This run uses the IHP SG13G2 PDK with a modified .lib file. The gates' delay, capacitance and power values were changed, so the results differ from those of the original IHP SG13G2. The other PDK files (.lef, .gds, wire RC) are unchanged.

`src/rtl/breakout_pkg.sv`:
```
// Shared types and constants for the breakout brick-field state logic.
package breakout_pkg;

  localparam int BLOCKS_PER_ROW = 13;
  localparam int NUM_ROWS       = 16;
  localparam int ROW_IDX_W      = 4;

  typedef logic [BLOCKS_PER_ROW-1:0] row_word_t;
  typedef logic [ROW_IDX_W-1:0]      row_idx_t;

  typedef enum logic [1:0] {
    ST_IDLE,
    ST_HIT_RD,
    ST_HIT_WR,
    ST_FILL
  } state_t;

  function automatic logic [3:0] row_popcount(input row_word_t w);
    logic [3:0] n;
    n = '0;
    for (int i = 0; i < BLOCKS_PER_ROW; i++) begin
      n = n + {3'b000, w[i]};
    end
    return n;
  endfunction

endpackage

```
`src/rtl/block_state_ram.sv`:
```
// Single-port 16x13 brick array: one synchronous read or write per cycle.
// Reads land in one of two output registers so painter and hit reads never disturb each other.
module block_state_ram
  import breakout_pkg::*;
(
  input  logic      clk,
  input  logic      rst,
  input  logic      en,
  input  logic      we,
  input  logic      rd_disp,
  input  row_idx_t  addr,
  input  row_word_t wdata,
  output row_word_t disp_rdata,
  output row_word_t hold_rdata
);

  row_word_t mem_q [NUM_ROWS];
  row_word_t mem_d [NUM_ROWS];
  row_word_t disp_q, disp_d;
  row_word_t hold_q, hold_d;

  always_comb begin
    mem_d  = mem_q;
    disp_d = disp_q;
    hold_d = hold_q;
    if (en) begin
      if (we) begin
        mem_d[addr] = wdata;
      end else if (rd_disp) begin
        disp_d = mem_q[addr];
      end else begin
        hold_d = mem_q[addr];
      end
    end
  end

  always_ff @(posedge clk) begin
    if (rst) begin
      mem_q  <= '{default: '0};
      disp_q <= '0;
      hold_q <= '0;
    end else begin
      mem_q  <= mem_d;
      disp_q <= disp_d;
      hold_q <= hold_d;
    end
  end

  assign disp_rdata = disp_q;
  assign hold_rdata = hold_q;

endmodule

```
`src/rtl/block_state_controller.sv`:
```
// Brick-field owner: arbitrates the single row port between painter prefetch
// (fixed priority) and the hit read-modify-write / level-fill FSM.
module block_state_controller
  import breakout_pkg::*;
#(
  parameter int CNT_W = 8
) (
  input  logic                      clk,
  input  logic                      Rst,
  input  logic                      new_frame,
  input  logic                      go_next_line,
  output logic [BLOCKS_PER_ROW-1:0] block_line_state,
  input  logic                      hit_valid,
  output logic                      hit_ready,
  input  logic [3:0]                hit_row,
  input  logic [3:0]                hit_col,
  output logic                      resp_valid,
  output logic                      resp_hit,
  input  logic                      fill_start,
  input  logic [BLOCKS_PER_ROW-1:0] fill_pattern,
  output logic                      busy,
  output logic [CNT_W-1:0]          blocks_remaining,
  output logic                      all_cleared
);

  state_t     state_q, state_d;
  row_idx_t   disp_row_q, disp_row_d;
  logic       pend_q, pend_d;
  row_idx_t   hit_row_q, hit_row_d;
  logic [3:0] hit_col_q, hit_col_d;
  row_word_t  fill_pat_q, fill_pat_d;
  row_idx_t   fill_idx_q, fill_idx_d;
  logic [CNT_W-1:0] remaining_q, remaining_d;

  logic      port_en, port_we, port_rd_disp;
  row_idx_t  port_addr;
  row_word_t port_wdata;
  row_word_t hold_word;
  row_word_t clr_mask;
  logic      col_in_range;
  logic      hit_bit;

  block_state_ram u_ram (
    .clk        (clk),
    .rst        (Rst),
    .en         (port_en),
    .we         (port_we),
    .rd_disp    (port_rd_disp),
    .addr       (port_addr),
    .wdata      (port_wdata),
    .disp_rdata (block_line_state),
    .hold_rdata (hold_word)
  );

  // Columns 13..15 shift the mask out entirely, so such a hit can never report a brick.
  assign clr_mask     = row_word_t'(1) << hit_col_q;
  assign col_in_range = hit_col_q < 4'(BLOCKS_PER_ROW);
  assign hit_bit      = |(hold_word & clr_mask);

  always_comb begin
    disp_row_d = disp_row_q;
    if (new_frame) begin
      disp_row_d = '0;
    end else if (go_next_line) begin
      disp_row_d = disp_row_q + row_idx_t'(1);
    end
    pend_d = new_frame | go_next_line;
  end

  always_comb begin
    state_d      = state_q;
    hit_row_d    = hit_row_q;
    hit_col_d    = hit_col_q;
    fill_pat_d   = fill_pat_q;
    fill_idx_d   = fill_idx_q;
    remaining_d  = remaining_q;
    port_en      = 1'b0;
    port_we      = 1'b0;
    port_rd_disp = 1'b0;
    port_addr    = hit_row_q;
    port_wdata   = '0;
    resp_valid   = 1'b0;
    resp_hit     = 1'b0;

    if (pend_q) begin
      port_en      = 1'b1;
      port_rd_disp = 1'b1;
      port_addr    = disp_row_q;
    end

    // The FSM only touches the port when the painter is not prefetching.
    case (state_q)
      ST_IDLE: begin
        if (fill_start) begin
          fill_pat_d  = fill_pattern;
          fill_idx_d  = '0;
          remaining_d = '0;
          state_d     = ST_FILL;
        end else if (hit_valid) begin
          hit_row_d = row_idx_t'(hit_row);
          hit_col_d = hit_col;
          state_d   = ST_HIT_RD;
        end
      end
      ST_HIT_RD: begin
        if (!pend_q) begin
          port_en   = 1'b1;
          port_addr = hit_row_q;
          state_d   = ST_HIT_WR;
        end
      end
      ST_HIT_WR: begin
        if (!pend_q) begin
          resp_valid = 1'b1;
          resp_hit   = col_in_range & hit_bit;
          if (col_in_range) begin
            port_en    = 1'b1;
            port_we    = 1'b1;
            port_addr  = hit_row_q;
            port_wdata = hold_word & ~clr_mask;
          end
          if (resp_hit && (remaining_q != '0)) begin
            remaining_d = remaining_q - CNT_W'(1);
          end
          state_d = ST_IDLE;
        end
      end
      ST_FILL: begin
        if (!pend_q) begin
          port_en     = 1'b1;
          port_we     = 1'b1;
          port_addr   = fill_idx_q;
          port_wdata  = fill_pat_q;
          remaining_d = remaining_q + CNT_W'(row_popcount(fill_pat_q));
          fill_idx_d  = fill_idx_q + row_idx_t'(1);
          if (fill_idx_q == row_idx_t'(NUM_ROWS - 1)) begin
            state_d = ST_IDLE;
          end
        end
      end
      default: state_d = ST_IDLE;
    endcase
  end

  always_ff @(posedge clk) begin
    if (Rst) begin
      state_q     <= ST_IDLE;
      disp_row_q  <= '0;
      pend_q      <= 1'b0;
      hit_row_q   <= '0;
      hit_col_q   <= '0;
      fill_pat_q  <= '0;
      fill_idx_q  <= '0;
      remaining_q <= '0;
    end else begin
      state_q     <= state_d;
      disp_row_q  <= disp_row_d;
      pend_q      <= pend_d;
      hit_row_q   <= hit_row_d;
      hit_col_q   <= hit_col_d;
      fill_pat_q  <= fill_pat_d;
      fill_idx_q  <= fill_idx_d;
      remaining_q <= remaining_d;
    end
  end

  assign hit_ready        = (state_q == ST_IDLE);
  assign busy             = (state_q != ST_IDLE);
  assign blocks_remaining = remaining_q;
  assign all_cleared      = (remaining_q == '0) && (state_q == ST_IDLE);

endmodule

```
`config.mk`:
```
export PLATFORM = ihp-sg13g2
export DESIGN_NAME = block_state_controller
export DESIGN_NICKNAME = d
export VERILOG_FILES = /design/src/rtl/breakout_pkg.sv /design/src/rtl/block_state_ram.sv /design/src/rtl/block_state_controller.sv
export SDC_FILE = /design/constraint.sdc
export NUM_CORES = 1
export LEC_CHECK = 0
export CAP_MARGIN = 20
export CORE_MARGIN = 20
export CORE_UTILIZATION = 40
export DETAILED_ROUTE_END_ITERATION = 8
export DONT_BUFFER_PORTS = 1
export LIB_FILES = /design/modified/sg13g2_stdcell_typ_1p20V_25C.lib
export SKIP_CTS_REPAIR_TIMING = 1
export SLEW_MARGIN = 10
export SYNTH_ARGS = -nofsm -noshare
export SYNTH_HDL_FRONTEND = slang
export SYNTH_HIERARCHICAL = 1
export SYNTH_SLANG_ARGS = --single-unit
```
`constraint.sdc`:
```
create_clock -name clk -period 6.2 [get_ports clk]
set_input_delay 1.24 -clock clk [delete_from_list [all_inputs] [get_ports clk]]
set_output_delay 1.24 -clock clk [all_outputs]
set_load 0.01 [all_outputs]
```
`ihp-sg13g2_excerpts/config.mk`:
```
# Excerpt of ihp-sg13g2/config.mk
# A value set with ?= is a default, which the design's own settings replace.
export DONT_USE_CELLS += \
sg13g2_lgcp_1 \
sg13g2_sighold \
sg13g2_slgcp_1 \
sg13g2_dfrbp_2
export IO_PLACER_V ?= Metal2
export IO_PLACER_H ?= Metal3
export MIN_ROUTING_LAYER    ?= Metal2
export MAX_ROUTING_LAYER    ?= Metal5
```
`ihp-sg13g2_excerpts/tech.lef`:
```
# Excerpt of ihp-sg13g2/lef/sg13g2_tech.lef
LAYER Metal2
  TYPE ROUTING ;
  DIRECTION VERTICAL ;
  PITCH 0.48 ;
  WIDTH 0.20 ;
END Metal2
LAYER Metal3
  TYPE ROUTING ;
  DIRECTION HORIZONTAL ;
  PITCH 0.42 ;
  WIDTH 0.20 ;
END Metal3
LAYER Metal4
  TYPE ROUTING ;
  DIRECTION VERTICAL ;
  PITCH 0.48 ;
  WIDTH 0.20 ;
END Metal4
LAYER Metal5
  TYPE ROUTING ;
  DIRECTION HORIZONTAL ;
  PITCH 0.42 ;
  WIDTH 0.20 ;
END Metal5
# Excerpt of ihp-sg13g2/lef/sg13g2_stdcell.lef
SITE CoreSite
  CLASS CORE ;
  SIZE 0.48 BY 3.78 ;
END CoreSite
```
`ihp-sg13g2_excerpts/setRC.tcl`:
```
# Excerpt of ihp-sg13g2/setRC.tcl
# kohm/um and pF/um, for estimates until the routed wires are extracted.
set_layer_rc -layer Metal2 -resistance 2.53519E-03 -capacitance 1.69121E-04
set_layer_rc -layer Metal3 -resistance 1.54329E-03 -capacitance 1.82832E-04
set_layer_rc -layer Metal4 -resistance 6.31424E-04 -capacitance 1.66454E-04
set_layer_rc -layer Metal5 -resistance 6.84051E-04 -capacitance 8.57431E-05
set_wire_rc -signal -resistance 2.07259E-03 -capacitance 1.73072E-04
set_wire_rc -clock -resistance 2.48603E-03 -capacitance 1.44812E-04
```
`ihp-sg13g2_excerpts/modified/cells.lib`:
```
/* Modified .lib (not the original IHP SG13G2 values) */
/* An excerpt, not the whole library; the values are the modified ones that the flow read. Cells:
   for some kinds of gate, the type with the most instances after synthesis of the first run. It
   also covers part of the worst setup path after synthesis of the first run. Some of that path's
   arcs have their delay table, with only the index points near the path's slews and loads. Further
   tables are examples, with their first few index points only. Other cells, attributes and tables
   are omitted. */
/* /design/modified/sg13g2_stdcell_typ_1p20V_25C.lib (modified) */
library (sg13g2_stdcell_typ_1p20V_25C) {
  delay_model : table_lookup;
  capacitive_load_unit (1,pf);
  leakage_power_unit : "1pW";
  time_unit : "1ns";
  voltage_unit : "1V";
  input_threshold_pct_fall : 50;
  input_threshold_pct_rise : 50;
  nom_voltage : 1.2;
  output_threshold_pct_fall : 50;
  output_threshold_pct_rise : 50;
  slew_lower_threshold_pct_fall : 20;
  slew_lower_threshold_pct_rise : 20;
  slew_upper_threshold_pct_fall : 80;
  slew_upper_threshold_pct_rise : 80;
  power_lut_template (POWER_7x7ds1) {
    variable_1 : input_transition_time;
    variable_2 : total_output_net_capacitance;
  }
  lu_table_template (TIMING_DELAY_7x7ds1) {
    variable_1 : input_net_transition;
    variable_2 : total_output_net_capacitance;
  }
  power_lut_template (passive_POWER_7x1ds1) {
    variable_1 : input_transition_time;
  }
  cell (sg13g2_a21oi_1) {
    area : 9.072;
    cell_leakage_power : 133.938;
    pin (Y) {
      direction : "output";
      function : "!((A1*A2)+B1)";
      timing () {
        related_pin : "A1";
        timing_sense : negative_unate;
        timing_type : combinational;
        cell_rise (TIMING_DELAY_7x7ds1) {
          index_1 ("0.0186, 0.0966");
          index_2 ("0.001, 0.0234, 0.039");
          values ( \
            "0.0408119, 0.155472, 0.2338", \
            "0.0632036, 0.183711, 0.262409" \
          );
        }
      }
    }
    pin (A1) {
      direction : "input";
      capacitance : 0.00298378;
      rise_capacitance : 0.00295606;
      fall_capacitance : 0.0030115;
    }
    pin (A2) {
      direction : "input";
      capacitance : 0.003019;
      rise_capacitance : 0.00306486;
      fall_capacitance : 0.00297313;
    }
    pin (B1) {
      direction : "input";
      capacitance : 0.00284951;
      rise_capacitance : 0.00291931;
      fall_capacitance : 0.00277971;
    }
  }
  cell (sg13g2_and2_1) {
    area : 9.072;
    cell_leakage_power : 85.3182;
    pin (X) {
      direction : "output";
      function : "(A*B)";
      timing () {
        related_pin : "B";
        timing_sense : positive_unate;
        timing_type : combinational;
        cell_rise (TIMING_DELAY_7x7ds1) {
          index_1 ("0.0186, 0.0966, 0.174");
          index_2 ("0.001, 0.0234");
          values ( \
            "0.113383, 0.223531", \
            "0.162851, 0.274262", \
            "0.196576, 0.309904" \
          );
        }
      }
    }
    pin (A) {
      direction : "input";
      capacitance : 0.00239001;
      rise_capacitance : 0.00239171;
      fall_capacitance : 0.0023883;
    }
    pin (B) {
      direction : "input";
      capacitance : 0.00238395;
      rise_capacitance : 0.00243413;
      fall_capacitance : 0.00233378;
    }
  }
  cell (sg13g2_buf_1) {
    area : 7.2576;
    cell_leakage_power : 119.142;
    pin (X) {
      direction : "output";
      function : "A";
      timing () {
        related_pin : "A";
        timing_sense : positive_unate;
        timing_type : combinational;
        cell_fall (TIMING_DELAY_7x7ds1) {
          index_1 ("0.0186, 0.0966, 0.174");
          index_2 ("0.001, 0.0234");
          values ( \
            "0.0442666, 0.0906284", \
            "0.0718043, 0.119394", \
            "0.0885536, 0.13731" \
          );
        }
      }
    }
    pin (A) {
      direction : "input";
      capacitance : 0.0024671;
      rise_capacitance : 0.00249908;
      fall_capacitance : 0.00243511;
    }
  }
  cell (sg13g2_dfrbpq_1) {
    area : 48.9888;
    cell_leakage_power : 479.885;
    pin (Q) {
      direction : "output";
      function : "IQ";
      timing () {
        related_pin : "CLK";
        timing_sense : non_unate;
        timing_type : rising_edge;
        cell_fall (TIMING_DELAY_7x7ds1) {
          index_1 ("0.0186, 0.0966, 0.174");
          index_2 ("0.0234, 0.039, 0.0648");
          values ( \
            "0.175659, 0.204734, 0.252722", \
            "0.207357, 0.236547, 0.284509", \
            "0.22857, 0.257728, 0.305675" \
          );
        }
      }
    }
    pin (CLK) {
      direction : "input";
      capacitance : 0.0034621;
      rise_capacitance : 0.00371169;
      fall_capacitance : 0.00317091;
      internal_power () {
        rise_power (passive_POWER_7x1ds1) {
          index_1 ("0.0186, 0.0966");
          values ( \
            "0.0138085, 0.0133256" \
          );
        }
      }
    }
    pin (D) {
      direction : "input";
      capacitance : 0.00177452;
      rise_capacitance : 0.00176191;
      fall_capacitance : 0.00178715;
    }
    pin (RESET_B) {
      direction : "input";
      capacitance : 0.00635832;
      rise_capacitance : 0.00637074;
      fall_capacitance : 0.00634798;
    }
    ff (IQ,IQN) {
      clear : "RESET_B'";
      clocked_on : "CLK";
      next_state : "D";
    }
  }
  cell (sg13g2_inv_1) {
    area : 5.4432;
    cell_leakage_power : 62.3732;
    pin (Y) {
      direction : "output";
      function : "!(A)";
      timing () {
        related_pin : "A";
        timing_sense : negative_unate;
        timing_type : combinational;
        cell_rise (TIMING_DELAY_7x7ds1) {
          index_1 ("0.0186, 0.0966, 0.174");
          index_2 ("0.001, 0.0234, 0.039");
          values ( \
            "0.0289962, 0.119705, 0.180673", \
            "0.0561651, 0.179604, 0.243002", \
            "0.0697376, 0.227052, 0.297844" \
          );
        }
      }
    }
    pin (A) {
      direction : "input";
      capacitance : 0.00364166;
      rise_capacitance : 0.00370738;
      fall_capacitance : 0.00357595;
    }
  }
  cell (sg13g2_mux4_1) {
    area : 38.1024;
    cell_leakage_power : 418.478;
    pin (X) {
      direction : "output";
      function : "(A0*(!S0*!S1))+(A1*(S0*!S1))+(A2*(!S0*S1))+(A3*(S0*S1))";
      timing () {
        related_pin : "A0";
        timing_sense : positive_unate;
        timing_type : combinational;
        cell_rise (TIMING_DELAY_7x7ds1) {
          index_1 ("0.0186, 0.0966, 0.174");
          index_2 ("0.001, 0.0234");
          values ( \
            "0.19524, 0.308389", \
            "0.242033, 0.355373", \
            "0.281164, 0.395851" \
          );
        }
      }
      internal_power () {
        related_pin : "S1";
        rise_power (POWER_7x7ds1) {
          index_1 ("0.0186, 0.0966");
          index_2 ("0.001, 0.0234");
          values ( \
            "0.00780829, 0.00812245", \
            "0.00811636, 0.00849688" \
          );
        }
      }
    }
    pin (A0) {
      direction : "input";
      capacitance : 0.00303282;
      rise_capacitance : 0.00308021;
      fall_capacitance : 0.00298542;
    }
    pin (A1) {
      direction : "input";
      capacitance : 0.00300812;
      rise_capacitance : 0.0030526;
      fall_capacitance : 0.00296364;
    }
    pin (A2) {
      direction : "input";
      capacitance : 0.00303134;
      rise_capacitance : 0.00307685;
      fall_capacitance : 0.00298584;
    }
    pin (A3) {
      direction : "input";
      capacitance : 0.00309866;
      rise_capacitance : 0.0031429;
      fall_capacitance : 0.00305442;
    }
    pin (S0) {
      direction : "input";
      capacitance : 0.00899117;
      rise_capacitance : 0.0107154;
      fall_capacitance : 0.00726692;
    }
    pin (S1) {
      direction : "input";
      capacitance : 0.00546967;
      rise_capacitance : 0.0055299;
      fall_capacitance : 0.00540945;
    }
  }
  cell (sg13g2_nand2_1) {
    area : 7.2576;
    cell_leakage_power : 73.121;
    pin (Y) {
      direction : "output";
      function : "!(A*B)";
      timing () {
        related_pin : "B";
        timing_sense : negative_unate;
        timing_type : combinational;
        cell_fall (TIMING_DELAY_7x7ds1) {
          index_1 ("0.0966, 0.174, 0.3294, 0.6408");
          index_2 ("0.001, 0.0234, 0.039");
          values ( \
            "0.0543219, 0.150205, 0.20887", \
            "0.0673138, 0.178687, 0.240242", \
            "0.0840231, 0.225303, 0.294562", \
            "0.10622, 0.297838, 0.383152" \
          );
        }
      }
      internal_power () {
        related_pin : "B";
        rise_power (POWER_7x7ds1) {
          index_1 ("0.0186, 0.0966, 0.174");
          index_2 ("0.001, 0.0234");
          values ( \
            "0.00224424, 0.00241398", \
            "0.00206872, 0.00225736", \
            "0.00220257, 0.00218641" \
          );
        }
      }
    }
    pin (A) {
      direction : "input";
      capacitance : 0.00305909;
      rise_capacitance : 0.0031033;
      fall_capacitance : 0.00301487;
    }
    pin (B) {
      direction : "input";
      capacitance : 0.00315681;
      rise_capacitance : 0.00328179;
      fall_capacitance : 0.00303181;
    }
  }
  cell (sg13g2_nor2_1) {
    area : 7.2576;
    cell_leakage_power : 87.8989;
    pin (Y) {
      direction : "output";
      function : "!(A+B)";
    }
    pin (A) {
      direction : "input";
      capacitance : 0.0031319;
      rise_capacitance : 0.00310255;
      fall_capacitance : 0.00316126;
    }
    pin (B) {
      direction : "input";
      capacitance : 0.00300663;
      rise_capacitance : 0.00308255;
      fall_capacitance : 0.0029307;
    }
  }
  cell (sg13g2_nor3_1) {
    area : 9.072;
    pin (Y) {
      direction : "output";
      function : "!(A+B+C)";
      timing () {
        related_pin : "A";
        timing_sense : negative_unate;
        timing_type : combinational;
        cell_rise (TIMING_DELAY_7x7ds1) {
          index_1 ("0.0186, 0.0966");
          index_2 ("0.001, 0.0234");
          values ( \
            "0.113615, 0.407891", \
            "0.151463, 0.448416" \
          );
        }
      }
      timing () {
        related_pin : "C";
        timing_sense : negative_unate;
        timing_type : combinational;
        cell_rise (TIMING_DELAY_7x7ds1) {
          index_1 ("0.0186, 0.0966, 0.174");
          index_2 ("0.001, 0.0234");
          values ( \
            "0.0813556, 0.378736", \
            "0.118293, 0.422274", \
            "0.142669, 0.467158" \
          );
        }
      }
    }
    pin (A) {
      direction : "input";
      capacitance : 0.00310131;
      rise_capacitance : 0.00305923;
      fall_capacitance : 0.00314337;
    }
    pin (B) {
      direction : "input";
      capacitance : 0.00311293;
      rise_capacitance : 0.00310303;
      fall_capacitance : 0.00312284;
    }
    pin (C) {
      direction : "input";
      capacitance : 0.00298572;
      rise_capacitance : 0.00306547;
      fall_capacitance : 0.00290598;
    }
  }
  cell (sg13g2_o21ai_1) {
    area : 9.072;
    cell_leakage_power : 112.71;
    pin (Y) {
      direction : "output";
      function : "!((A1+A2)*B1)";
      timing () {
        related_pin : "A1";
        timing_sense : negative_unate;
        timing_type : combinational;
        cell_rise (TIMING_DELAY_7x7ds1) {
          index_1 ("0.0186, 0.0966");
          index_2 ("0.001, 0.0234, 0.039");
          values ( \
            "0.0922413, 0.308605, 0.456758", \
            "0.131581, 0.353324, 0.501867" \
          );
        }
      }
    }
    pin (A1) {
      direction : "input";
      capacitance : 0.00441673;
      rise_capacitance : 0.00453808;
      fall_capacitance : 0.00429539;
    }
    pin (A2) {
      direction : "input";
      capacitance : 0.00437619;
      rise_capacitance : 0.00462108;
      fall_capacitance : 0.00413129;
    }
    pin (B1) {
      direction : "input";
      capacitance : 0.00420462;
      rise_capacitance : 0.0043225;
      fall_capacitance : 0.00408673;
    }
  }
  cell (sg13g2_or3_1) {
    area : 12.7008;
    cell_leakage_power : 124.361;
    pin (X) {
      direction : "output";
      function : "(A+B+C)";
      timing () {
        related_pin : "C";
        timing_sense : positive_unate;
        timing_type : combinational;
        cell_fall (TIMING_DELAY_7x7ds1) {
          index_1 ("0.0966, 0.174");
          index_2 ("0.001, 0.0234");
          values ( \
            "0.224675, 0.344515", \
            "0.26134, 0.383258" \
          );
        }
      }
    }
    pin (A) {
      direction : "input";
      capacitance : 0.002698;
      rise_capacitance : 0.002709;
      fall_capacitance : 0.00268701;
    }
    pin (B) {
      direction : "input";
      capacitance : 0.00262874;
      rise_capacitance : 0.00266696;
      fall_capacitance : 0.00259052;
    }
    pin (C) {
      direction : "input";
      capacitance : 0.0024992;
      rise_capacitance : 0.00259937;
      fall_capacitance : 0.00239905;
    }
  }
  cell (sg13g2_tiehi) {
    area : 7.2576;
    cell_leakage_power : 54.0015;
    pin (L_HI) {
      direction : "output";
      function : "1";
    }
  }
  cell (sg13g2_xnor2_1) {
    area : 14.5152;
    cell_leakage_power : 120.756;
    pin (Y) {
      direction : "output";
      function : "!(A^B)";
      timing () {
        related_pin : "A";
        timing_sense : non_unate;
        timing_type : combinational;
        cell_rise (TIMING_DELAY_7x7ds1) {
          index_1 ("0.0186, 0.0966, 0.174");
          index_2 ("0.001, 0.0234");
          values ( \
            "0.0522203, 0.178958", \
            "0.0786603, 0.20984", \
            "0.0950853, 0.236512" \
          );
        }
      }
    }
    pin (A) {
      direction : "input";
      capacitance : 0.00770185;
      rise_capacitance : 0.00774732;
      fall_capacitance : 0.00765638;
    }
    pin (B) {
      direction : "input";
      capacitance : 0.00697098;
      rise_capacitance : 0.00700017;
      fall_capacitance : 0.0069418;
    }
  }
}
```
# results with the modified .lib
======== Yosys cells after proc, flatten, opt, wreduce, memory -nomap -nowiden ========
Index checks and enable logic that the tools add are counted.
word-level totals
  flip-flop bits (word level) ............. 274
  input bits .............................. 27
  output and inout bits ................... 26
  logic and storage cells ................. 129
cells by class
  add/sub/neg operators ................... 16
  magnitude comparators ................... 3
  equality and inequality tests ........... 11
  shift-type cells ........................ 1
  multiplexer cells ....................... 43
  bitwise gates (word level) .............. 9
  reductions and logical operators ........ 20
operators with widths
  operator              count
  $bwmux 208            1
  $mux 13               6
  $bmux 13 s4           1
  $demux 13 s4          1
  $add 4x1->4           9
  $mux 8                4
  $mux 4                7
  $and 13x13->13        2
  $pmux 13 s2           1
  $pmux 8 s3            1
  $not 13->13           1
  $reduce_or 13->1      1
  $shl 1x4->13 const A  1
  $mux 2                6
  $pmux 4 s3            1
  $reduce_and 3->1      4
  $mux 1                10
  $ne 2x2->1 const B    5
  $reduce_and 5->1      2
  $add 4x1->4 const B   2
  $add 8x4->8           1
  $logic_not 8->1       1
  $pmux 2 s4            1
  $pmux 4 s2            1
  24 further kinds      33

======== Depth between registers and ports, before layout ========
Gate-level depths: netlist of the first run.
  depth after elaboration ................. 15
  depth in mapped cells ................... 15
  depth with buffers taken out ............ 11

======== Cells and area by module ========
Netlist of the first run, hierarchy kept.
modules (own cells, without submodules)
  module                  times used  cells each  area an instance (um^2)  sequential area each (um^2)
  block_state_ram         1           1184        21996.8                  11463.4
  block_state_controller  1           433         5784.0                   1959.6

======== Least setup slack after synthesis of the first run ========
No wires, ideal clock.
  path kind ............................... flip-flop to output port
  start point ............................. register remaining_q[0] (netlist: blocks_remaining[0])
  end point ............................... output all_cleared
  data arrival time ....................... 1.347 ns
  data required time ...................... 4.960 ns
  path slack .............................. 3.613 ns
  stages on the path, launching flop included .. 8
  path buffers ............................ 2
  path through ............................ dfrbpq_1 -> buf_16 -> nor3_1 -> nand2_1 -> or3_1 -> buf_1 -> nor3_1 -> and2_1
on the way
  cells in the longest elaborated chain, start to end .. 2
ends and longest elaborated chain
  what                    RTL line                       source
  from (decl)             block_state_controller.sv:33   logic [CNT_W-1:0] remaining_q, remaining_d;
  from (signal assigned)  block_state_controller.sv:163  remaining_q <= remaining_d;
  $logic_not 8->1         block_state_controller.sv:170  assign all_cleared = (remaining_q == '0) && (state_q == ST_IDLE);
  $logic_and 1x1->1       block_state_controller.sv:170
  to (decl)               block_state_controller.sv:23   output logic all_cleared
No other way between the ends.

======== Worst setup path in the final report of the first run ========
  start point ............................. register state_q[0]
  end point ............................... register u_ram/mem_q[17] in the netlist's numbering
on the way
  cells in the longest elaborated chain, start to end .. 8
  elaborated cells between the ends (all ways) .. 16
  those cells by class .................... 2 x order compare; 3 x eq/ne; 7 x mux; 1 x bitwise; 3 x reduce/logical
ends and longest elaborated chain
  what                                                                   RTL line                       source
  from (decl)                                                            block_state_controller.sv:26   state_t state_q, state_d;
  from (signal assigned)                                                 block_state_controller.sv:156  state_q <= state_d;
  $eq 2x2->1 / $eq 2x1->1 (equally long branches)                        block_state_controller.sv:92   case (state_q)
  $pmux 4 s3 (*)                                                         block_state_controller.sv:92
  named net port_addr[2]                                                 block_state_controller.sv:36   row_idx_t port_addr;
  $not 4->5 (not written as such) (*)                                    block_state_ram.sv:28          mem_d[addr] = wdata;
  $ge 5x5->1 (not written as such) / $lt 5x1->1 (equally long branches)  block_state_ram.sv:28
  $logic_and 1x1->1 (not written as such)                                block_state_ram.sv:28
  $mux 13 (not written as such)                                          block_state_ram.sv:28
  $demux 13 s4 (*)                                                       block_state_ram.sv:28
  $bwmux 208 (*)                                                         block_state_ram.sv:28
  to (signal assigned)                                                   block_state_ram.sv:43          mem_q <= mem_d;
  to (decl)                                                              block_state_ram.sv:17          row_word_t mem_q [NUM_ROWS];
The timed path passes the listed nets; every way through them passes the cells marked *.
A chain may end at the register's enable or synchronous reset.

======== Use of the excerpt's cells after synthesis of the first run ========
cells by type
  library cell      count  area (um^2)
  nand2_1           384    2786.9
  dfrbpq_1          274    13422.9
  a21oi_1           217    1968.6
  buf_1             86     624.2
  o21ai_1           54     489.9
  mux4_1            52     1981.3
  nor2_1            32     232.2
  and2_1            25     226.8
  nor3_1            19     172.4
  xnor2_1           18     261.3
  inv_1             15     81.6
  or3_1             9      114.3
  tiehi             2      14.5
  other types (26)  430    5403.9
  all cells         1617   27780.8

======== Worst setup path after synthesis of the first run, arc by arc ========
No wires, ideal clock.
launch
  path kind ............................... flip-flop to output port
  launch clock arrival .................... 0.0000 ns
arcs
  library cell  arc       transitions   input slew (ns)  fanout  output load (pF)  arc delay (ns)
  dfrbpq_1      CLK to Q  rise to fall  0.0000           2       0.0283            0.1772
  buf_16        A to X    fall to fall  0.0783           8       0.0297            0.0812
  nor3_1        A to Y    fall to rise  0.0198           3       0.0097            0.2287
  nand2_1       B to Y    rise to fall  0.2377           5       0.0144            0.1480
  or3_1         C to X    fall to fall  0.1065           1       0.0024            0.2370
  buf_1         A to X    fall to fall  0.0532           4       0.0135            0.0827
  nor3_1        C to Y    fall to rise  0.0433           2       0.0055            0.1537
  and2_1        B to X    rise to rise  0.1652           1       0.0100            0.2382
end of the path
  data arrival time ....................... 1.3467 ns
  data required time ...................... 4.9600 ns
  path slack .............................. 3.6133 ns

# results with the modified .lib
==> impl_metrics.csv, run 1 <==
group,metric,value,unit
status,status,"finished, final reports clean",
final_layout,nets,1916,
synth,synth_cells,1617,
final_layout,syn_to_final_growth,10.90,%
global_route,grt.overflow.total,0,
final_layout,postLayoutCoreUtil,44.91,%
setup_path,endpoint_kind,"register",
clock_network,clkSinkCount,274,
setup_path,crit_fanout,8,
floorplan,core_area,68610,um2
setup_path,path_class,"reg -> reg",
synth,avgSynthCellArea,17.18,um2
setup_path,r2r_setup_slack,2.84,ns
clock_network,insertion_delay,0.26,ns
global_route,grt_max_degree,243,
synth,synth_area_leaders,"dfrbpq_1 48%, nand2_1 10%, mux4_1 7.1%, a21oi_1 7.1%, nand2b_1 4.2%",
timing,slew_headroom,55.75,%
clock_network,tritoncts,"built",
detailed_routing,num_vias,11640,
floorplan,dieArea,92140,um2
setup_path,cpMaxStageDelayCell,"nor3_1",
setup_path,crit_top_cell,"buf_1",
global_route,grt_usage,7.564,%
placement,gp_congestion,0.5253,
timing,rsz0062_at_grt,"false",
run,max_cap_viol_count,0,
final_layout,diodes,0,
global_route,grt_pass1_vias,11803,
timing,hold_viol_final,0,
timing,slew_viol_final,0,
clock_network,cts_buffer_depth,3,
clock_network,htreeDepth,3,
floorplan,start_util,40.50,%
setup_path,start_kind,"register",
timing,finalSetupTns,0,ns
detailed_routing,remaining_drc_errors,0,
timing,finalSetupViolCount,0,
setup_path,worstPathArrival,3.51,ns
floorplan,die_w,303.5,um
synth,syn-cell-area,27780,um2
detailed_routing,dr.pass1.iters,5,
power_and_ir_drop,leakage,2.333,uW
timing,holdWs,0.2546,ns
detailed_routing,finalWirelength,54230,um
setup_path,crit_path_max_incr_delay,0.95,ns
clock_network,cts-root-buf,"buf_8",
timing,min_period_over_period,54.25,%
synth,ys.flop_type,"dfrbpq_1",
timing,max_freq,297.3,MHz
power_and_ir_drop,power_density,184.6,nW/um2
timing,layout_min_cycle_time,3.363,ns
detailed_routing,dr.first_iter.drc_count,719,
placement,dp_slack,2.873,ns
synth,yosysTopAreaCellShare,48.32,%
global_route,antenna_found_initial,0,
floorplan,rows,69,
placement,io_buffer_count,0,
setup_path,worst_ep_required_time,6.35,ns
timing,final.setup.worst_slack,2.837,ns
timing,skew,0.01137,ns
synth,ys_types,39,
synth,ys_ff_latch,274,
power_and_ir_drop,total_power,5689,uW
detailed_routing,antenna_left,0,
hold_path,min_path_type,"reg -> reg",
clock_network,path_clk_slew,0.02,ns
floorplan,die_y,303.5,um
clock_network,cts_buffers,44,
timing,drv_fanout,0,
floorplan,ios,53,
setup_path,path_cells,"and2_1 > buf_1 > and2_1 > a21oi_1 > o21ai_1 > buf_1 > nand2_2 > nor3_1 > buf_1 > nand2b_1 > a21oi_1",
final_layout,drive_gt1_share,6.867,%
synth,synth_seq_area_share,48.32,%
synth,yosys_warnings,4,
timing,worst_pin_slew,1.110,ns
power_and_ir_drop,vdd_ir_drop_max,5.522,mV
placement,hpwl,39750,um
detailed_routing,routedWlPerCell,28.65,um
floorplan,nWellTaps,0,
synth,yosys.area.top_type,"dfrbpq_1",
global_route,grt_first_pass_wirelength,83480,um
detailed_routing,routed_via_density,6.149,
## critical path, delay by kind of cell (launching register included)
| family | cells | cell delay, ns |
|---|---|---|
| flip-flops | 1 | 0.21 |
| AND/OR/NAND/NOR | 5 | 1.62 |
| buffers and inverters | 3 | 0.73 |
| AO/OA/AOI/OAI | 3 | 0.68 |
## area by class of cell
class	instances	area, um2
clock buffers	50	2072
fillers	4076	37800
inverters	16	88.91
multi-input cells	1162	12390
flip-flops and latches	274	13420
tie cells	274	1989
repair buffers	117	849.1
## registers in the layout, indices dropped and copies added, names as in the netlist
| name | cells |
|---|---|
| hit_col_q | 4 |
| pend_q | 1 |
| fill_idx_q | 4 |
| fill_pat_q | 13 |
| hit_row_q | 4 |
| state_q | 2 |
| u_ram/hold_rdata | 13 |
| disp_row_q | 4 |
| blocks_remaining | 8 |
| u_ram/disp_rdata | 13 |
| u_ram/mem_q | 208 |
## per-layer routing
metal	track usage (%)	wire, um	share of wire (%)	vias up
Metal1	-	-	-	5993
Metal2	18.71	28790	53	5452
Metal3	11.99	24090	44	195
Metal4	0.2492	1356	2.5	0
Metal5	0	0	0	-
## final timing paths
| kind | start | endpoint | cells after the start |
|---|---|---|---|
| min | u_ram/mem_q[105] | u_ram/mem_q[105] | 2 |
| max | state_q[0] | u_ram/mem_q[17] | 11 |
| max reg2reg | state_q[0] | u_ram/mem_q[17] | 11 |
| min reg2reg | u_ram/mem_q[105] | u_ram/mem_q[105] | 2 |
## cell usage after synthesis (11+ instances only)
cell	instances
dfrbpq_1	274
and2_1	25
xnor2_1	18
a21oi_2	30
buf_4	16
nand2_2	31
nand2_1	384
a22oi_1	33
a21oi_1	217
nor3_1	19
buf_8	24
buf_1	86
nor2_1	32
nor2b_1	11
mux4_1	52
o21ai_1	54
buf_2	34
inv_1	15
nand2b_1	128
mux2_1	40
## cells by family after synthesis
kind of cell,count (synthesis),synth area share [%]
compound gates,352,12.58
xor+xnor,27,1.411
buf+inv,179,7.041
flops,274,48.32
mux,93,9.816
other cells,2,0.05225
simple gates,690,20.78
## per-stage QoR
step / area (um2) / cells
2_1_floorplan: 29760 / 1889
3_3_place_gp: 28740 / 1843
3_5_place_dp: 28740 / 1843
4_1_cts: 30810 / 1893
5_1_grt: 30810 / 1893
6_report: 30810 / 1893
## cells in the final DEF (no fill, tap or decap), drive strengths merged, types with 33 or more instances in the layout
cell	instances
tiehi	274
buf	167
dfrbpq	274
mux2	41
nand2b	128
a22oi	33
mux4	52
a21oi	247
nor2	37
nand2	415
o21ai	54
## power by group
part / internal (uW) / switching (uW)
Sequential: 3020 / 17.7
Combinational: 144 / 173
Clock: 1720 / 611
Total: 4890 / 801
Note: power is estimated with default switching activity, not from simulation.
==> run 2, diff against run 1 <==
--- a/config.mk
+++ b/config.mk
@@ -5,6 +5,7 @@
 export SDC_FILE = /design/constraint.sdc
 export NUM_CORES = 1
 export LEC_CHECK = 0
+export ABC_AREA = 1
 export CAP_MARGIN = 20
 export CORE_MARGIN = 20
 export CORE_UTILIZATION = 40
==> constraint.sdc (replaced) <==
create_clock -name clk -period 3.4 [get_ports clk]
set_input_delay 0.68 -clock clk [delete_from_list [all_inputs] [get_ports clk]]
set_output_delay 0.68 -clock clk [all_outputs]
set_load 0.01 [all_outputs]
# results with the modified .lib
==> impl_metrics.csv, run 2 <==
group,metric,value,unit
synth,synth_seq_area_share,49.04,%
synth,yosys_warnings,4,
synth,syn-cell-area,27370,um2
clock_network,clkSinkCount,274,
detailed_routing,dr.first_iter.drc_count,809,
synth,avgSynthCellArea,13.89,um2
timing,finalSetupTns,0,ns
floorplan,start_util,40.78,%
synth,ys_ff_latch,274,
clock_network,htreeDepth,3,
synth,ys.flop_type,"dfrbpq_1",
synth,yosys.area.top_type,"dfrbpq_1",
detailed_routing,routed_via_density,5.884,
detailed_routing,antenna_left,0,
global_route,grt_usage,8.690,%
synth,yosysTopAreaCellShare,49.04,%
detailed_routing,dr.pass1.iters,4,
timing,holdWs,0.2638,ns
setup_path,worst_ep_required_time,3.54,ns
placement,gp_congestion,0.4661,
final_layout,design_area,31620,um2
placement,dpl-instance-area,29550,um2
detailed_routing,num_vias,13839,
detailed_routing,wirelength_metal2,31160,um
power_and_ir_drop,power_density,363.4,nW/um2
floorplan,die_w,301.6,um
timing,min_period_over_period,86.14,%
detailed_routing,dr_wl_metal3,27350,um
synth,synth_cells,1970,
synth,ys_types,28,
clock_network,cts_buffers,44,
floorplan,dieArea,90960,um2
hold_path,min_path_type,"reg -> reg",
placement,dp_slack,0.5430,ns
clock_network,insertion_delay,0.26,ns
synth,yosys-top-cells-count,"298 x nand2_1, 291 x o21ai_1, 289 x a21oi_1",
clock_network,path_clk_slew,0.02,ns
final_layout,syn_to_final_growth,15.52,%
final_layout,layout_common_cells,"298 x nand2_1, 291 x o21ai_1, 289 x a21oi_1",
final_layout,largest_register_ffs,208,
final_layout,diodes,0,
timing,slew_viol_final,0,
global_route,grt_max_degree,14,
detailed_routing,top_layer,"Metal5",
run,max_cap_viol_count,0,
setup_path,endpoint_kind,"register",
synth,synth_area_leaders,"dfrbpq_1 49%, o21ai_1 9.6%, a21oi_1 9.6%, nand2_1 7.9%, nand3_1 7.1%",
clock_network,cts_buffer_depth,3,
final_layout,nets,2375,
timing,skew,0.01293,ns
final_layout,regMostFlops,"u_ram/mem_q",
clock_network,tritoncts,"built",
timing,layout_min_cycle_time,2.929,ns
final_layout,drive_gt1_share,4.082,%
placement,io_buffer_count,0,
final_layout,postLayoutCoreUtil,47.11,%
power_and_ir_drop,leakage,2.206,uW
setup_path,crit_fanout,8,
timing,drv_fanout,0,
timing,worst_pin_slew,0.7506,ns
timing,rsz0062_at_grt,"false",
timing,max_freq,341.4,MHz
final_layout,mostFrequentLayoutCell,"nand2_1",
detailed_routing,routedWlPerCell,25.87,um
global_route,grt_first_pass_wirelength,92780,um
placement,hpwl,48050,um
power_and_ir_drop,vdd_ir_drop_max,8.590,mV
floorplan,die_y,301.6,um
detailed_routing,finalWirelength,60850,um
clock_network,cts-root-buf,"buf_8",
floorplan,ios,53,
global_route,antenna_found_initial,0,
setup_path,worstPathArrival,3.07,ns
final_layout,fill_cells,4057,
timing,finalSetupViolCount,0,
floorplan,core_area,67120,um2
global_route,grt_pass1_vias,13526,
timing,final.setup.worst_slack,0.4712,ns
timing,slew_headroom,70.06,%
detailed_routing,metal4_length,2118,um
detailed_routing,remaining_drc_errors,0,
floorplan,rows,68,
setup_path,path_class,"reg -> reg",
synth,synth_most_common_cell,"nand2_1",
setup_path,start_kind,"register",
floorplan,nWellTaps,0,
global_route,grt.overflow.total,0,
timing,hold_viol_final,0,
status,status,"finished, final reports clean",
[run 2: changes by cell type after synthesis, sizes merged, moves of 10 or more]
cell	change
a21oi	+45
a22oi	-33
and2	-23
buf	-13
inv	+258
mux2	-41
mux4	-52
nand2	-99
nand2b	-56
nand3	+208
nor3	-12
o21ai	+237
or3	-10
xnor2	-11
[run 2: stage by stage]
step	instances	total power [uW]
6_report	2352	11490
5_1_grt	2352	11780
4_1_cts	2352	11500
3_5_place_dp	2302	7265
3_3_place_gp	2302	7235
2_1_floorplan	2242	6913
[run 2: cell type report]
| cell class | instances | area, um2 | share of cell area, % |
|---|---|---|---|
| Sequential cell | 274 | 13420 | 42.45 |
| Inverter | 274 | 1530 | 4.837 |
| Tie cell | 274 | 1989 | 6.289 |
| Timing Repair Buffer | 210 | 1539 | 4.866 |
| Multi-Input combinational cell | 1270 | 11070 | 35.00 |
| Clock buffer | 50 | 2072 | 6.553 |
[run 2: logic make-up after synthesis]
family / after synthesis / synth area share, %
xor+xnor: 7 / 0.3712
other cells: 2 / 0.05303
flops: 274 / 49.04
simple gates: 676 / 20.48
buf+inv: 424 / 10.47
compound gates: 587 / 19.59
[run 2: metal layers]
metal / global-route usage, % / up-vias
Metal2: 21.09 / 6316
Metal4: 0.1085 / 16
Metal5: 0.07224 / -
Metal3: 14.15 / 346
Metal1: - / 7161
[run 2: final timing paths]
kind | end | startpoint | slack, ns | depth (start not counted)
max | u_ram/disp_rdata[11] | state_q[1] | 0.47 | 18
min | u_ram/mem_q[190] | u_ram/mem_q[190] | 0.26 | 2
max reg2reg | u_ram/disp_rdata[11] | state_q[1] | 0.47 | 18
min reg2reg | u_ram/mem_q[190] | u_ram/mem_q[190] | 0.26 | 2
[run 2: power by group]
group | switching [uW] | internal (uW)
sequential | 141 | 5770
clock | 1110 | 3130
combinational | 882 | 451
total | 2140 | 9350
[run 2: worst max-delay path, cell delays in order, from the launching register on]
cell	delay [ns]
dfrbpq_1	0.22
nand2_2	0.13
nor2_1	0.32
inv_1	0.20
buf_1	0.17
a21oi_1	0.24
inv_1	0.14
buf_1	0.14
buf_1	0.16
buf_1	0.15
buf_1	0.15
buf_1	0.13
nand3_1	0.05
nand2_1	0.04
nand2b_1	0.07
nand2_1	0.03
nand2_1	0.05
nor2_1	0.29
a21oi_1	0.13
==> run 3, diff against run 2 <==
--- a/config.mk
+++ b/config.mk
@@ -16,5 +16,4 @@
 export SLEW_MARGIN = 10
 export SYNTH_ARGS = -nofsm -noshare
 export SYNTH_HDL_FRONTEND = slang
-export SYNTH_HIERARCHICAL = 1
 export SYNTH_SLANG_ARGS = --single-unit
# results with the modified .lib
==> impl_metrics.csv, run 3 <==
group,metric,value,unit
global_route,grt_max_degree,11,
detailed_routing,routed_via_density,6.003,
clock_network,cts_buffers,44,
timing,hold_viol_final,0,
detailed_routing,dr.first_iter.drc_count,822,
floorplan,core_area,62990,um2
detailed_routing,antenna_left,0,
global_route,grt_pass1_vias,12299,
detailed_routing,dr.pass1.iters,4,
floorplan,nWellTaps,0,
final_layout,regMostFlops,"u_ram.mem_q",
clock_network,htreeDepth,3,
final_layout,instances_no_fill,2073,
final_layout,postLayoutCoreUtil,47.17,%
floorplan,die_w,293.1,um
setup_path,crit_fanout,8,
setup_path,path_class,"reg -> reg",
timing,rsz0062_at_grt,"false",
final_layout,syn_to_final_growth,15.94,%
final_layout,diodes,0,
setup_path,worstPathArrival,3.05,ns
synth,synth_area_leaders,"dfrbpq_1 52%, o21ai_1 15%, a21oi_1 10%, nand2_1 5.3%, inv_1 4.1%",
timing,drv_fanout,0,
timing,finalSetupViolCount,0,
power_and_ir_drop,vdd_ir_drop_max,7.977,mV
synth,avgSynthCellArea,15.01,um2
synth,synth_cells,1707,
floorplan,dieArea,85920,um2
synth,synth_seq_area_share,52.38,%
final_layout,nets,2096,
setup_path,cp-endpoint,"u_ram.hold_rdata[7]",
final_layout,layout_common_cells,"435 x o21ai_1, 287 x a21oi_1, 274 x dfrbpq_1, 274 x tiehi, 195 x inv_1",
timing,finalSetupTns,0,ns
synth,syn-cell-area,25630,um2
synth,yosys.area.top_type,"dfrbpq_1",
timing,skew,0.01057,ns
detailed_routing,remaining_drc_errors,0,
detailed_routing,routedWlPerCell,26.51,um
timing,slew_headroom,70.80,%
status,status,"finished, final reports clean",
setup_path,reg2reg_to,"u_ram.hold_rdata[7]",
synth,yosys_warnings,1,
synth,ys_types,31,
global_route,grt.overflow.total,0,
placement,hpwl,43230,um
synth,ys.flop_type,"dfrbpq_1",
timing,max_freq,344.7,MHz
placement,dp.cells,2023,
setup_path,cp-startpoint,"state_q[0]",
synth,synth_most_common_cell,"o21ai_1",
synth,yosys-top-cells-count,"435 x o21ai_1, 287 x a21oi_1, 274 x dfrbpq_1",
floorplan,start_util,40.68,%
setup_path,start_kind,"register",
timing,worst_pin_slew,0.7323,ns
timing,layout_min_cycle_time,2.901,ns
clock_network,cts-root-buf,"buf_8",
placement,io_buffer_count,0,
floorplan,ios,53,
hold_path,min_path_type,"reg -> reg",
floorplan,rows,66,
final_layout,largest_register_ffs,208,
setup_path,worst_ep_required_time,3.55,ns
power_and_ir_drop,power_density,398.5,nW/um2
setup_path,r2r_setup_slack,0.50,ns
global_route,grt_usage,8.372,%
run,max_cap_viol_count,0,
setup_path,rr_worst_depth,12,
detailed_routing,num_vias,12445,
synth,yosysTopAreaCellShare,52.38,%
global_route,antenna_found_initial,0,
setup_path,r2r_start,"state_q[0]",
final_layout,drive_gt1_share,4.872,%
clock_network,cts_buffer_depth,3,
placement,gp_congestion,0.4819,
power_and_ir_drop,leakage,2.091,uW
final_layout,mostFrequentLayoutCell,"o21ai_1",
timing,min_period_over_period,85.32,%
synth,ys_ff_latch,274,
detailed_routing,finalWirelength,54960,um
clock_network,insertion_delay,0.27,ns
floorplan,die_y,293.1,um
global_route,grt_first_pass_wirelength,84260,um
clock_network,clkSinkCount,274,
clock_network,path_clk_slew,0.02,ns
setup_path,endpoint_kind,"register",
clock_network,tritoncts,"built",
timing,slew_viol_final,0,
## run 3: changes by cell type in the layout (fill, tap and decap cells not counted), moves of 32 or more
cell      change
nand2_1     -111
o21ai_1     +144
inv_1        -66
nand2b_1     -59
buf_1        -32
nand3_1     -176
## run 3: cell type report
class	instances	area (um2)
sequential	274	13420
clock buffer	50	2072
fill	3675	33280
timing repair buffer	171	1243
multi-input combinational	1085	9702
inverter	219	1283
tie	274	1989
## run 3: how the worst min path moves through the flow
stage	startpoint	endpoint	slack, ns	depth (start not counted)
2_1_floorplan	disp_row_q[3]	disp_row_q[3]	0.22	1
3_3_place_gp	disp_row_q[3]	disp_row_q[3]	0.24	1
3_5_place_dp	fill_idx_q[0]	fill_idx_q[0]	0.25	1
4_1_cts	fill_idx_q[0]	fill_idx_q[0]	0.26	1
5_1_grt	fill_idx_q[0]	fill_idx_q[0]	0.28	1
6_report	fill_idx_q[0]	fill_idx_q[0]	0.26	1
## run 3: layer usage
layer	share of wire [%]	wire length [um]	up-vias	track usage [%]
Metal1	-	-	6410	-
Metal2	49	27100	5680	20.27
Metal3	46	25240	351	13.78
Metal4	4.7	2570	4	0.09543
Metal5	0.082	45	-	0
## run 3: worst max-delay path: stages (launching register included)
cell	delay, ns
dfrbpq_1	0.20
nand2_2	0.13
nor2_2	0.32
inv_8	0.10
o21ai_1	0.41
nor2_1	0.54
buf_1	0.22
buf_1	0.14
nand2_1	0.05
o21ai_1	0.10
o21ai_1	0.18
and4_1	0.32
a21oi_1	0.07
## run 3: stage by stage
step                total power, uW  cell area (um2)  setup WS [ns]  hold WS, ns
floorplan                      7336            27610          1.383       0.2246
global placement               7584            27640         0.5734       0.2387
detailed placement             7622            27640         0.5362       0.2518
CTS                           11850            29710         0.5186       0.2588
global route                  12180            29710         0.1896       0.2771
finish                        11840            29710         0.4991       0.2627
## run 3: report_power, final
group	internal, uW	switching [uW]
Clock	3130	1110
Sequential	5890	174
Combinational	559	977
## run 3: kinds of logic (layout without fill, tap and decap cells)
kind of cell           count (synthesis)  after routing  share of synthesized area [%]
AO/OA/AOI/OAI                        747            747                          26.77
XOR/XNOR                               7              7                         0.3965
buffers and inverters                347            440                          9.735
flip-flops                           274            274                          52.38
other                                  1            274                        0.02832
AND/OR/NAND/NOR                      331            331                          10.69
